File: src/rtl/booth_pkg.sv
// rtl/booth_pkg.sv - shared types and constants for the Booth multiplier controller
// Contents:
//   booth_state_t : controller FSM state encoding
//   N_ITER        : default number of Booth iterations (equals the operand width)
package booth_pkg;

  typedef enum logic [1:0] {
    IDLE  = 2'd0,
    ITER  = 2'd1,
    FINAL = 2'd2,
    DONE  = 2'd3
  } booth_state_t;

  localparam int N_ITER = 16;

endpackage

File: src/rtl/iter_counter.sv
// rtl/iter_counter.sv - Booth iteration counter with clear, enable and terminal count
// Ports:
//   clk, reset : clock, synchronous active-high reset
//   clear      : synchronous clear (wins over en)
//   en         : count up by one
//   count      : iterations completed so far
//   tc         : high while count == N_ITER-1 (last iteration in progress)
module iter_counter
  import booth_pkg::*;
#(
  parameter int WIDTH_CO = 5,
  parameter int N_ITER_P = N_ITER
) (
  input  logic                clk,
  input  logic                reset,
  input  logic                clear,
  input  logic                en,
  output logic [WIDTH_CO-1:0] count,
  output logic                tc
);

  always_ff @(posedge clk) begin
    if (reset || clear) begin
      count <= '0;
    end else if (en) begin
      count <= count + 1'b1;
    end
  end

  assign tc = (count == WIDTH_CO'(N_ITER_P - 1));

endmodule

File: src/rtl/booth_controller.sv
// rtl/booth_controller.sv - sequencing FSM for the radix-2 Booth multiplier datapath
// Ports:
//   clk, reset           : clock, synchronous active-high reset
//   in_valid / in_ready  : operand handshake (operands captured in the handshake cycle)
//   out_valid / out_ready: product handshake
//   abort                : synchronous cancel of the operation in flight
//   en_i, valid_in       : operand load / datapath counter load pulse (Mealy, on accept)
//   en_pp                : partial-product iteration enable (every ITER cycle)
//   en_fp                : final-product register enable (the single FINAL cycle)
//   busy                 : high in ITER or FINAL
//   iter_cnt             : iterations completed in the current operation
module booth_controller
  import booth_pkg::*;
#(
  parameter int WIDTH_IN = N_ITER,
  parameter int WIDTH_CO = 5
) (
  input  logic                clk,
  input  logic                reset,
  input  logic                in_valid,
  output logic                in_ready,
  output logic                out_valid,
  input  logic                out_ready,
  input  logic                abort,
  output logic                en_i,
  output logic                valid_in,
  output logic                en_pp,
  output logic                en_fp,
  output logic                busy,
  output logic [WIDTH_CO-1:0] iter_cnt
);

  booth_state_t state;
  booth_state_t state_nxt;
  logic         accept;
  logic         cnt_tc;

  // DONE releases its slot in the same cycle the consumer takes the product,
  // which is what allows back-to-back operations without an IDLE bubble.
  assign in_ready  = (state == IDLE) || ((state == DONE) && out_ready);
  assign accept    = in_valid && in_ready && !abort;

  assign en_i      = accept;
  assign valid_in  = accept;
  assign en_pp     = (state == ITER);
  // en_fp is Moore: an abort during FINAL still shows the pulse, but DONE is
  // never entered so the captured product is never presented.
  assign en_fp     = (state == FINAL);
  assign out_valid = (state == DONE);
  assign busy      = (state == ITER) || (state == FINAL);

  always_comb begin
    state_nxt = state;
    if (abort) begin
      state_nxt = IDLE;
    end else begin
      case (state)
        IDLE:    if (accept) state_nxt = ITER;
        ITER:    if (cnt_tc) state_nxt = FINAL;
        FINAL:   state_nxt = DONE;
        DONE:    if (out_ready) state_nxt = accept ? ITER : IDLE;
        default: state_nxt = IDLE;
      endcase
    end
  end

  always_ff @(posedge clk) begin
    if (reset) begin
      state <= IDLE;
    end else begin
      state <= state_nxt;
    end
  end

  // Counter restarts on every accepted operation and on abort; it only runs in ITER.
  iter_counter #(
    .WIDTH_CO (WIDTH_CO),
    .N_ITER_P (WIDTH_IN)
  ) u_iter_counter (
    .clk   (clk),
    .reset (reset),
    .clear (accept || abort),
    .en    (state == ITER),
    .count (iter_cnt),
    .tc    (cnt_tc)
  );

endmodule

File: config.mk
export PLATFORM = ihp-sg13g2
export DESIGN_NAME = booth_controller
export DESIGN_NICKNAME = d
export VERILOG_FILES = /design/src/rtl/booth_pkg.sv /design/src/rtl/iter_counter.sv /design/src/rtl/booth_controller.sv
export SDC_FILE = /design/constraint.sdc
export NUM_CORES = 1
export LEC_CHECK = 0
export BUFFER_PORTS_ARGS = -buffer_cell sg13g2_buf_2
export CORE_AREA = 17 17 80 83
export CTS_CLUSTER_DIAMETER = 60
export DETAILED_ROUTE_END_ITERATION = 8
export DIE_AREA = 0 0 97 100
export HOLD_SLACK_MARGIN = 0.02
export MAX_ROUTING_LAYER = Metal4
export PLACE_DENSITY_LB_ADDON = 0.3
export SLEW_MARGIN = 20
export SYNTH_ARGS = -nofsm -noshare
export SYNTH_HDL_FRONTEND = slang
export SYNTH_SLANG_ARGS = --single-unit
File: constraint.sdc
create_clock -name clk -period 0.8 [get_ports clk]
set_input_delay 0.12 -clock clk [delete_from_list [all_inputs] [get_ports clk]]
set_output_delay 0.12 -clock clk [all_outputs]
set_load 0.02 [all_outputs]
======== After elaboration in Yosys (flattened, before gate mapping) ========
Cells that the tools add are included.
storage, ports and cells
  bits in registers ....................... 7
  output and inout port bits .............. 12
  input bits .............................. 5
  logic and storage cells ................. 26
cells by class
  multiplexer cells ....................... 5
  reduce and logical (&&, ||, !) cells .... 11
  add/subtract/negate cells ............... 1
  eq/ne operators ......................... 7
operator list
  kind                                                 number
  case mux 2 bit (4 select lines)                      1
  two-way mux 2 bit                                    3
  adder 5 x 1 -> 5 bit, second input constant          1
  equality test 5 x 4 -> 1 bit, second input constant  1
  equality test 2 bit, second input constant           2
  logical OR 1 bit                                     4
  != test 2 x 1 -> 1 bit, second input constant        2
  logical AND 1 bit                                    3
  AND reduction 3 bit                                  1
  equality test 2 x 1 -> 1 bit, second input constant  1
  logical NOT 2 bit                                    1
  != test 2 bit, second input constant                 1
  OR reduction 2 bit                                   1
  logical NOT 1 bit                                    1
  two-way mux 1 bit                                    1

======== Logic depth before layout (Yosys ltp) ========
Gate-level depths: netlist of run 1.
  word-level depth ........................ 8
  mapped depth ............................ 4
  depth with buffers taken out ............ 4

======== Cells and area by module ========
From an unflattened synthesis of run 1, not the netlist that was laid out.
second synthesis, totals
  cells, all modules ...................... 45
  area total of the unflattened synthesis .. 704.0 um2
by module, submodules not included
  module            cells an instance  area each (um2)  seq. area each (um2)  instances
  iter_counter      24                 430.0            244.9                 1
  booth_controller  21                 274.0            98.0                  1

======== Worst setup path after synthesis of run 1 ========
Ideal clock, no wire load.
  path type ............................... register -> output
  start point ............................. reg state[1]
  end point ............................... out valid_in
  setup slack ............................. -240 ps
  path buffers ............................ 1
  stages on the path, launching flop included .. 5
  arrival ................................. 920 ps
  data required time ...................... 680 ps
  cells stage by stage .................... dfrbpq_1 and2_1 a21oi_2 nor3_1 buf_1
on the way
  cells in the longest elaborated chain, start to end .. 5
  elaborated cells on any way between the ends .. 6
  those cells by class .................... eq/ne (1); reduce/logical (5)
RTL lines
  item                             RTL line                text
  start, declared                  booth_controller.sv:33  booth_state_t state;
  start signal, assigned           booth_controller.sv:71  state <= state_nxt;
  equality test 2 bit              -
  via out_valid                    booth_controller.sv:22  output logic out_valid,
  logical AND 1 bit                booth_controller.sv:40  assign in_ready = (state == IDLE) || ((state == DONE) && out_ready);
  logical OR 1 bit                 booth_controller.sv:40
  logical AND 1 bit (2 in series)  booth_controller.sv:41  assign accept = in_valid && in_ready && !abort;
  end, declared                    booth_controller.sv:26  output logic valid_in,
The timed path passes the listed nets, and every way through them passes these cells.

======== Worst setup path after layout of run 1 ========
  start point ............................. reg state[0]
  end point ............................... out valid_in
on the way
  cells in the longest elaborated chain, start to end .. 5
  elaborated cells on any way between the ends .. 6
  those cells by class .................... eq/ne (1); reduce/logical (5)
RTL lines
  item                                 RTL line
  equality test 2 bit                  booth_controller.sv:40
  logical AND 1 bit                    booth_controller.sv:40
  logical OR 1 bit (*)                 booth_controller.sv:40
  logical AND 1 bit (*) (2 in series)  booth_controller.sv:41
Mark *: on every way between the ends. The rest lies on a longest branch, timed or not.

==> results of run 1 <==
==> path summary, 6_finish.rpt <==
check                                       start                                   end
max                         state[0]$_SDFFE_PP0P_                              valid_in
min                                         reset                 state[1]$_SDFFE_PP0P_
max reg2reg                 state[1]$_SDFFE_PP0P_  u_iter_counter.count[3]$_SDFFE_PP0P_
min reg2reg  u_iter_counter.count[4]$_SDFFE_PP0P_  u_iter_counter.count[4]$_SDFFE_PP0P_
==> cells by family (layout without fill, tap and decap cells) <==
kind of cell	Yosys count	count (layout)	share of synthesized area, %
and+or+nand+nor	21	21	27.5
DFF	7	7	50.9
xor gates and xnor gates	5	5	10.8
AOI/OAI and AO/OA	4	4	6.20
buffers and inverters	4	37	3.50
other	1	7	1.08
==> layout make-up <==
cell class              count  share of cell area (%)
tie cells                   7                    4.52
multi-input cells          30                    29.4
clock inverters             1                   0.485
repair buffers             30                    30.7
flip-flops and latches      7                    30.9
inverters                   3                    1.62
clock buffers               3                    2.42
==> power by group through the flow <==
stage | Clock (mW) | Combinational, mW | Sequential, mW
after floorplan | 0 | 0.0363 | 0.488
after global placement | 0 | 0.0640 | 0.488
after detailed placement | 0 | 0.0637 | 0.488
after CTS | 0.167 | 0.0796 | 0.481
after global routing | 0.179 | 0.104 | 0.481
final | 0.162 | 0.0964 | 0.481
==> cells in the final DEF, fill, tap and decap left out <==
cell      Yosys  routed
a21oi_2       1       1
tiehi         1       7
nor2b_2       1       2
xnor2_1       2       2
nand2_1       3       2
and3_1        1       1
dfrbpq_1      7       5
nand2_2       0       1
nand2b_1      1       1
nand4_1       1       1
nor4_2        0       1
buf_8         0       6
buf_2         0      19
a21oi_1       1       1
inv_1         3       3
nor2_1        7       6
nor3_2        0       1
and2_2        0       1
xor2_1        3       3
nor2_2        0       1
buf_1         1       8
nand3_1       1       1
dfrbpq_2      0       2
nor3_1        2       1
or2_2         1       1
o21ai_1       2       2
inv_2         0       1
==> cell usage after synthesis, drive strengths merged <==
library cell and count:
dfrbpq 7, nor2 7, inv 3, nand2 3, xor2 3, a21oi 2
nor2b 2, nor3 2, o21ai 2, xnor2 2, and2 1, and3 1
buf 1, nand2b 1, nand3 1, nand4 1, nor4 1, or2 1
tiehi 1
==> metrics by stage <==
step                      power (mW)  TNS (ns)  setup slack [ns]  std cells  utilization, %
after global placement         0.552   -0.0111           -0.0111         69            24.2
after detailed placement       0.552    -0.218           -0.0472         69            24.2
final                          0.739    -0.633            -0.123         81            29.8
after CTS                      0.727    -0.510            -0.117         78            27.1
after global routing           0.763     -1.27            -0.181         81            29.8
after floorplan                0.525   -0.0960           -0.0670         48               -
==> what timing repair did <==
| action | 4_1_cts | 5_1_grt |
|---|---|---|
| setup buffers | 5 | 3 |
| setup endpoints to repair | 9 | 13 |
| gates resized for setup | 5 | 9 |
| hold buffers | 0 | 0 |
| pin swaps | 4 | 4 |
==> sequential cells by signal, indices dropped and copies added, names as in the netlist <==
register / count
state: 2
u_iter_counter.count: 5
==> worst reg2reg max path, stage delays in order, from the launching register on <==
cell and delay, ns:
dfrbpq_2 0.20, buf_2 0.08, nor2b_2 0.09, buf_8 0.10, nand4_1 0.10, xor2_1 0.12
nor2_1 0.06
==> layer usage <==
layer	track usage, %	vias up	share of wire (%)
Metal3	3.46	4	47
Metal1	-	211	-
Metal4	0	0	0.54
Metal2	5.97	155	53
Metal5	-	-	0
==> flow_summary.ini, run 1 <==
[hold_path]
hold_depth = 3
min_path_type = input port to register

[clocking]
cts_tree = built
cts.sink_count = 7
clk_latency_ns = 0.15
path_clk_slew_ns = 0.05
cts_buffer_depth = 2
cts_made_buffers = 3
htreeDepth = 1
root_buffer = buf_2

[timing]
clock_skew_ns = 0.00496
fmax_mhz = 1080
worst_pin_slew_ns = 0.132
period_share_pct = 115
max_slew_margin_pct = 94.7
fanout_violations = 0
setup_slack_ns = -0.123
rsz0062_at_grt = yes
hold_viol_final = 0
setup_violations = 8
maxSlewViolCount = 0
fin_crit_ns = 0.923
fin_hold_ws_ns = 0.177

[power]
p_per_area_nw_per_um2 = 658
switching_share_pct = 17.8
clockPowerShare_pct = 21.9
comb_power_share_pct = 13.0
p_switching_mw = 0.131
p_int_mw = 0.608
vdd_drop_max_v = 0.00437
leakage_nw = 172
power_frac_seq_pct = 65.1

[finish]
final_area_sq_um = 1120
fill_cells = 264
drive_gt1_share_pct = 45.7
seq_area_sq_um = 347
diodes = 0
layout-area-overhead-vs-synth_pct = 66.8
final_nets = 87
multiInputGateArea_sq_um = 330

[routing]
avgViaCountPerCell = 4.57
metal2_length_microns = 783
detail-route-antenna-nets = 0
drc = 0
wl_metal3_microns = 696
vias = 370
wl_per_cell_microns = 18.4
totalWireLength_microns = 1490
drtIter0Drc = 12
wl_metal4_microns = 8
drt_pass1_iterations = 3

[worst_setup_path]
ff2ff_path_depth = 6
crit_required_ns = 0.68
worst_setup_path_start_kind = register
crit_buf_inv = 1
arrival_ns = 0.80
crit_type = register to output port
cp_slowest_cell = dfrbpq_2
path_delay_family = simple AND/OR/NAND/NOR gates
critical_path.max_stage_delay_ns = 0.21
cp_cell_sequence = and2_2 -> a21oi_2 -> nor3_2 -> buf_2
cp_num_cells = 4
reg2reg_slack_ns = -0.08
cp_max_fo = 5
cp-end-kind = output port

[die]
fp.dieW_microns = 97
row_count = 16
initial_core_util_pct = 17.8
die-area_sq_um = 9700
coreArea_sq_um = 3770
tap_cells = 0
die_h_microns = 100
io_pins = 17

[synthesis]
synth_top_cell_area_share_pct = 50.9
synth.cell_area_sq_um = 673
yosys_register_bits = 7
avgSynthCellArea_sq_um = 16.0
synth_top_cell_by_area = dfrbpq_1
synth.area.top_cells = dfrbpq_1 51%, nor2_1 7.5%, xor2_1 6.5%, xnor2_1 4.3%, nand2_1 3.2%
synth_cell_types = 21
synthCells = 42
ys_seq_area_share_pct = 50.9
synth_warnings = 1

[grt]
grt_max_degree = 6
grt_pass1_vias = 413
gr-usage-all-layers_pct = 3.18
grt_overflow = 0
antenna_found_initial = 0
grt_pass1_wl_microns = 2250

[status]
status = finished with violations
violations = setup timing

[run]
cap_violations = 0

[placement]
port_buffers = 16
place_hpwl_microns = 1220
placed_area_sq_um = 914
gp_congestion = 0.661
Note: power is estimated with default switching activity, not from simulation.
==> inputs of run 2 (changes only) <==
==> constraint.sdc (replaced) <==
create_clock -name clk -period 0.9 [get_ports clk]
set_input_delay 0.135 -clock clk [delete_from_list [all_inputs] [get_ports clk]]
set_output_delay 0.135 -clock clk [all_outputs]
set_load 0.02 [all_outputs]
==> run 2 against run 1 <==
Effect of this change:
- clock power fell by 13%
- cell area fell by 5.7%
- total power fell by 12%
- the flow still finishes with violations (setup timing)
- flip-flop and latch count did not move
- register-to-register slack improved by 0.09 ns
- worst hold slack improved by 0.011 ns
- global-route usage rose by 0.25 points
- non-clock buffer count fell by 1
==> flow_summary.ini, run 2 (synthesized netlist as in run 1, its figures left out) <==
[status]
status = finished with violations
violations = setup timing

[hold_path]
min_to = state[0]$_SDFFE_PP0P_
hp-start = reset
hold_depth = 4
min_path_type = input port to register

[finish]
final_nets = 86
final_cell_mix = 19 x buf_2, 10 x buf_1, 7 x tiehi
largest_register_ff_count = 5
utilization_pct = 28.1
diodes = 0
layout-area-overhead-vs-synth_pct = 57.4
reg_top3 = u_iter_counter.count: 5 flops, state: 2 flops
fill_cells = 267
seq_area_sq_um = 347
drive_gt1_share_pct = 42.5
multiInputGateArea_sq_um = 323
layout_commonest_cell = buf_2
regMostFlops = u_iter_counter.count

[timing]
clock_skew_ns = 0.00175
worst_pin_slew_ns = 0.169
hold_viol_final = 0
maxSlewViolCount = 0
rsz0062_at_grt = yes
fanout_violations = 0
setup_slack_ns = -0.00738
period_share_pct = 101
fin_tns_setup_ns = -0.0108
setup_violations = 3
max_slew_margin_pct = 93.2
fmax_mhz = 1100
fin_crit_ns = 0.907
fin_hold_ws_ns = 0.188

[power]
vdd_drop_max_v = 0.00416
leakage_nw = 174
p_per_area_nw_per_um2 = 612

[die]
io_pins = 17
die_h_microns = 100
initial_core_util_pct = 17.8
fp.dieW_microns = 97
tap_cells = 0
die-area_sq_um = 9700
row_count = 16
coreArea_sq_um = 3770

[worst_setup_path]
cp_cell_sequence = and2_2 -> a21oi_2 -> buf_1 -> inv_2 -> buf_8
worst_setup_path_start_kind = register
r2r-end = u_iter_counter.count[3]$_SDFFE_PP0P_
reg2reg_slack_ns = 0.01
crit_type = register to output port
cp_slowest_cell = dfrbpq_2
r2r_start = state[0]$_SDFFE_PP0P_
ff2ff_path_depth = 6
path_delay_family = buffers and inverters
cp_max_fo = 5
cp-end-kind = output port
crit_buf_inv = 3
arrival_ns = 0.77
crit_required_ns = 0.76
critical_path.max_stage_delay_ns = 0.20

[routing]
totalWireLength_microns = 1560
drtIter0Drc = 22
wl_per_cell_microns = 19.5
detail-route-antenna-nets = 0
drc = 0
drt_pass1_iterations = 2
avgViaCountPerCell = 4.73
vias = 378

[grt]
grt_max_degree = 7
gr-usage-all-layers_pct = 3.43
grt_overflow = 0
antenna_found_initial = 0
grt_pass1_wl_microns = 2360
grt_pass1_vias = 384

[run]
cap_violations = 0

[clocking]
cts.sink_count = 7
path_clk_slew_ns = 0.05
root_buffer = buf_2
cts_made_buffers = 3
clk_latency_ns = 0.15
cts_buffer_depth = 2
cts_tree = built
htreeDepth = 1

[placement]
place_hpwl_microns = 1120
port_buffers = 16
gp_congestion = 0.671
[run 2: cell types whose count changed in the layout (fill, tap and decap cells not counted), sizes merged]
cell  change
buf       -1
[run 2: repair_timing]
item                                    4_1_cts  5_1_grt
pin swaps                                     2        4
endpoints found under the hold margin         0        0
setup buffers                                 8        3
resized for setup                             3        8
hold buffers                                  0        0
cloned                                        0        0
endpoints found under the setup margin        3       11
[run 2: where the power goes]
part | internal, mW | total, mW | switching (mW)
logic | 0.0400 | 0.0791 | 0.0391
clock network | 0.0691 | 0.141 | 0.0720
registers | 0.425 | 0.428 | 0.00274
total | 0.535 | 0.648 | 0.114
[run 2: worst register-to-register path, stage by stage (launching register included)]
cell and delay [ns]:
dfrbpq_2 0.20, and2_2 0.09, a21oi_2 0.10, buf_1 0.11
o21ai_1 0.07, buf_2 0.12, nor2_1 0.08
[run 2: how the worst max path moves through the flow]
stage	from	endpoint	slack [ns]	cells after the start
CTS	state[0]$_SDFFE_PP0P_	en_i	-0.01	4
detailed placement	state[0]$_SDFFE_PP0P_	u_iter_counter.count[3]$_SDFFE_PP0P_	0.03	4
floorplan	state[0]$_SDFFE_PP0P_	valid_in	0.009	4
finish	state[0]$_SDFFE_PP0P_	in_ready	-0.007	5
global placement	state[0]$_SDFFE_PP0P_	u_iter_counter.count[3]$_SDFFE_PP0P_	0.02	4
global route	state[1]$_SDFFE_PP0P_	in_ready	-0.07	5
[run 2: through the flow]
stage          setup WS [ns]  power (mW)  instances  instance area [sq um]
5_1_grt              -0.0736       0.680         80                   1060
6_report            -0.00738       0.649         80                   1060
2_1_floorplan        0.00932       0.466         48                    729
4_1_cts              -0.0104       0.643         77                    989
3_3_place_gp          0.0218       0.487         65                    880
3_5_place_dp          0.0324       0.488         65                    880
[run 2: metal layers]
metal   up-vias  GRT usage (%)  routed length [microns]
Metal5        -              -                        0
Metal2      165           6.39                      841
Metal1      209              -                        -
Metal4        0              0                       14
Metal3        4           3.76                      703
[run 2: cell type report]
type	instances	share of cell area, %
clock buffers	3	2.57
tie cells	7	4.79
clock inverters	1	0.514
repair buffers	29	27.2
inverters	3	1.71
flip-flops and latches	7	32.7
multi-input cells	30	30.5
==> inputs of run 3 (changes only) <==
--- a/config.mk
+++ b/config.mk
@@ -6,13 +6,16 @@
 export NUM_CORES = 1
 export LEC_CHECK = 0
 export BUFFER_PORTS_ARGS = -buffer_cell sg13g2_buf_2
+export CELL_PAD_IN_SITES_DETAIL_PLACEMENT = 1
+export CELL_PAD_IN_SITES_GLOBAL_PLACEMENT = 1
 export CORE_AREA = 17 17 80 83
-export CTS_CLUSTER_DIAMETER = 60
+export CTS_CLUSTER_DIAMETER = 150
 export DETAILED_ROUTE_END_ITERATION = 8
 export DIE_AREA = 0 0 97 100
 export HOLD_SLACK_MARGIN = 0.02
 export MAX_ROUTING_LAYER = Metal4
 export PLACE_DENSITY_LB_ADDON = 0.3
+export SETUP_SLACK_MARGIN = 0.1
 export SLEW_MARGIN = 20
 export SYNTH_ARGS = -nofsm -noshare
 export SYNTH_HDL_FRONTEND = slang
==> run 3 against run 2 <==
Effect of this change:
- the flow still finishes with violations (setup timing)
- global-route usage rose by 0.69 points
- register-to-register slack worse by 0.02 ns
- count of clock-buffer cells in the layout stayed put
- non-clock buffer count up 5
- sequential power is essentially flat
- worst hold slack better by 0.0031 ns
- critical path type is now register to register
- critical endpoint is now u_iter_counter.count[3]$_SDFFE_PP0P_
- highest routed layer is now Metal3
==> flow_summary.ini, run 3 (synthesized netlist as in run 1, its figures left out) <==
[worst_setup_path]
worst_setup_path_start_kind = register
cp_max_fo = 4
r2r-end = u_iter_counter.count[3]$_SDFFE_PP0P_
r2r_start = state[1]$_SDFFE_PP0P_
arrival_ns = 0.94
cp-end-kind = register
ff2ff_path_depth = 7
crit_end = u_iter_counter.count[3]$_SDFFE_PP0P_
reg2reg_slack_ns = -0.01
critPathLaunch = state[1]$_SDFFE_PP0P_
crit_type = register to register
crit_required_ns = 0.93

[routing]
drt_pass1_iterations = 4
drtIter0Drc = 15
drc = 0
wl_per_cell_microns = 21.1
totalWireLength_microns = 1790
avgViaCountPerCell = 4.60
vias = 391
detail-route-antenna-nets = 0

[finish]
diodes = 0
largest_register_ff_count = 5
drive_gt1_share_pct = 52.9
regMostFlops = u_iter_counter.count
layout_commonest_cell = buf_2
reg_top3 = u_iter_counter.count: 5 flops, state: 2 flops
utilization_pct = 31.4
final_cells = 85
layout-area-overhead-vs-synth_pct = 76.3
final_cell_mix = 23 x buf_2, 9 x buf_1, 7 x tiehi
final_nets = 91

[run]
cap_violations = 0

[grt]
grt_pass1_vias = 467
gr-usage-all-layers_pct = 4.12
grt_max_degree = 6
grt_pass1_wl_microns = 2930
grt_overflow = 0
antenna_found_initial = 0

[timing]
max_slew_margin_pct = 93.7
hold_viol_final = 0
clock_skew_ns = 0.00705
rsz0062_at_grt = yes
fin_crit_ns = 0.910
worst_pin_slew_ns = 0.159
fanout_violations = 0
maxSlewViolCount = 0
setup_slack_ns = -0.00968
setup_violations = 1
fmax_mhz = 1100
period_share_pct = 101

[power]
power_mw = 0.668
vdd_drop_max_v = 0.00226
leakage_nw = 160
p_per_area_nw_per_um2 = 563

[status]
status = finished with violations
violations = setup timing

[hold_path]
min_path_type = input port to register

[clocking]
cts_made_buffers = 3
clk_latency_ns = 0.15
cts_buffer_depth = 2
cts.sink_count = 7
path_clk_slew_ns = 0.05
htreeDepth = 1
cts_tree = built
root_buffer = buf_2

[placement]
dp_cells = 68
post-place-ws_ns = 0.0180
port_buffers = 16
gp_congestion = 0.652
place_hpwl_microns = 1210

[die]
coreArea_sq_um = 3770
die-area_sq_um = 9700
tap_cells = 0
row_count = 16
fp.dieW_microns = 97
io_pins = 17
die_h_microns = 100
initial_core_util_pct = 17.8
-- run 3: metrics by stage --
| step | instance area [sq um] | TNS, ns | hold slack (ns) |
|---|---|---|---|
| 2_1_floorplan | 731 | 0 | 0.267 |
| 6_report | 1190 | -0.00968 | 0.191 |
| 3_3_place_gp | 905 | 0 | 0.341 |
| 5_1_grt | 1190 | -0.610 | 0.201 |
| 3_5_place_dp | 905 | 0 | 0.334 |
| 4_1_cts | 1150 | -0.00196 | 0.180 |
-- run 3: what timing repair did --
item                       CTS  global route
gates resized for setup     14             8
cloned                       0             0
pin swaps                    7             5
setup buffers               12             1
hold buffers                 0             0
setup endpoints to repair   11            14
-- run 3: metal layers --
| layer | global-route usage (%) | vias to the layer above | wire length [microns] |
|---|---|---|---|
| Metal1 | - | 218 | - |
| Metal2 | 8.26 | 173 | 1040 |
| Metal3 | 4.10 | 0 | 756 |
| Metal4 | 0 | 0 | 0 |
| Metal5 | - | - | 0 |
-- run 3: worst min path at each step --
stage	slack [ns]	depth (start not counted)	from	endpoint
2_1_floorplan	0.27	3	reset	state[0]$_SDFFE_PP0P_
3_3_place_gp	0.34	2	u_iter_counter.count[4]$_SDFFE_PP0P_	u_iter_counter.count[4]$_SDFFE_PP0P_
3_5_place_dp	0.33	2	u_iter_counter.count[4]$_SDFFE_PP0P_	u_iter_counter.count[4]$_SDFFE_PP0P_
4_1_cts	0.18	3	in_valid	state[0]$_SDFFE_PP0P_
5_1_grt	0.20	3	in_valid	state[0]$_SDFFE_PP0P_
6_report	0.19	3	in_valid	state[0]$_SDFFE_PP0P_
-- run 3: power breakdown --
part           switching [mW]  internal, mW
logic                  0.0443        0.0519
clock network          0.0747        0.0692
registers             0.00231         0.425
total                   0.121         0.546
-- run 3: cell type report --
type | instances | area [sq um]
Clock buffer | 3 | 27.2
Clock inverter | 1 | 5.44
Fill cell | 294 | 2590
Inverter | 3 | 18.1
Multi-Input combinational cell | 30 | 352
Sequential cell | 7 | 347
Tie cell | 7 | 50.8
Timing Repair Buffer | 34 | 386
-- run 3: worst max-delay path: stages (launching register included) --
cell,delay (ns)
dfrbpq_2,0.20
buf_2,0.08
nor2b_2,0.05
buf_2,0.10
buf_1,0.07
nand4_1,0.10
xor2_1,0.12
nor2_1,0.06
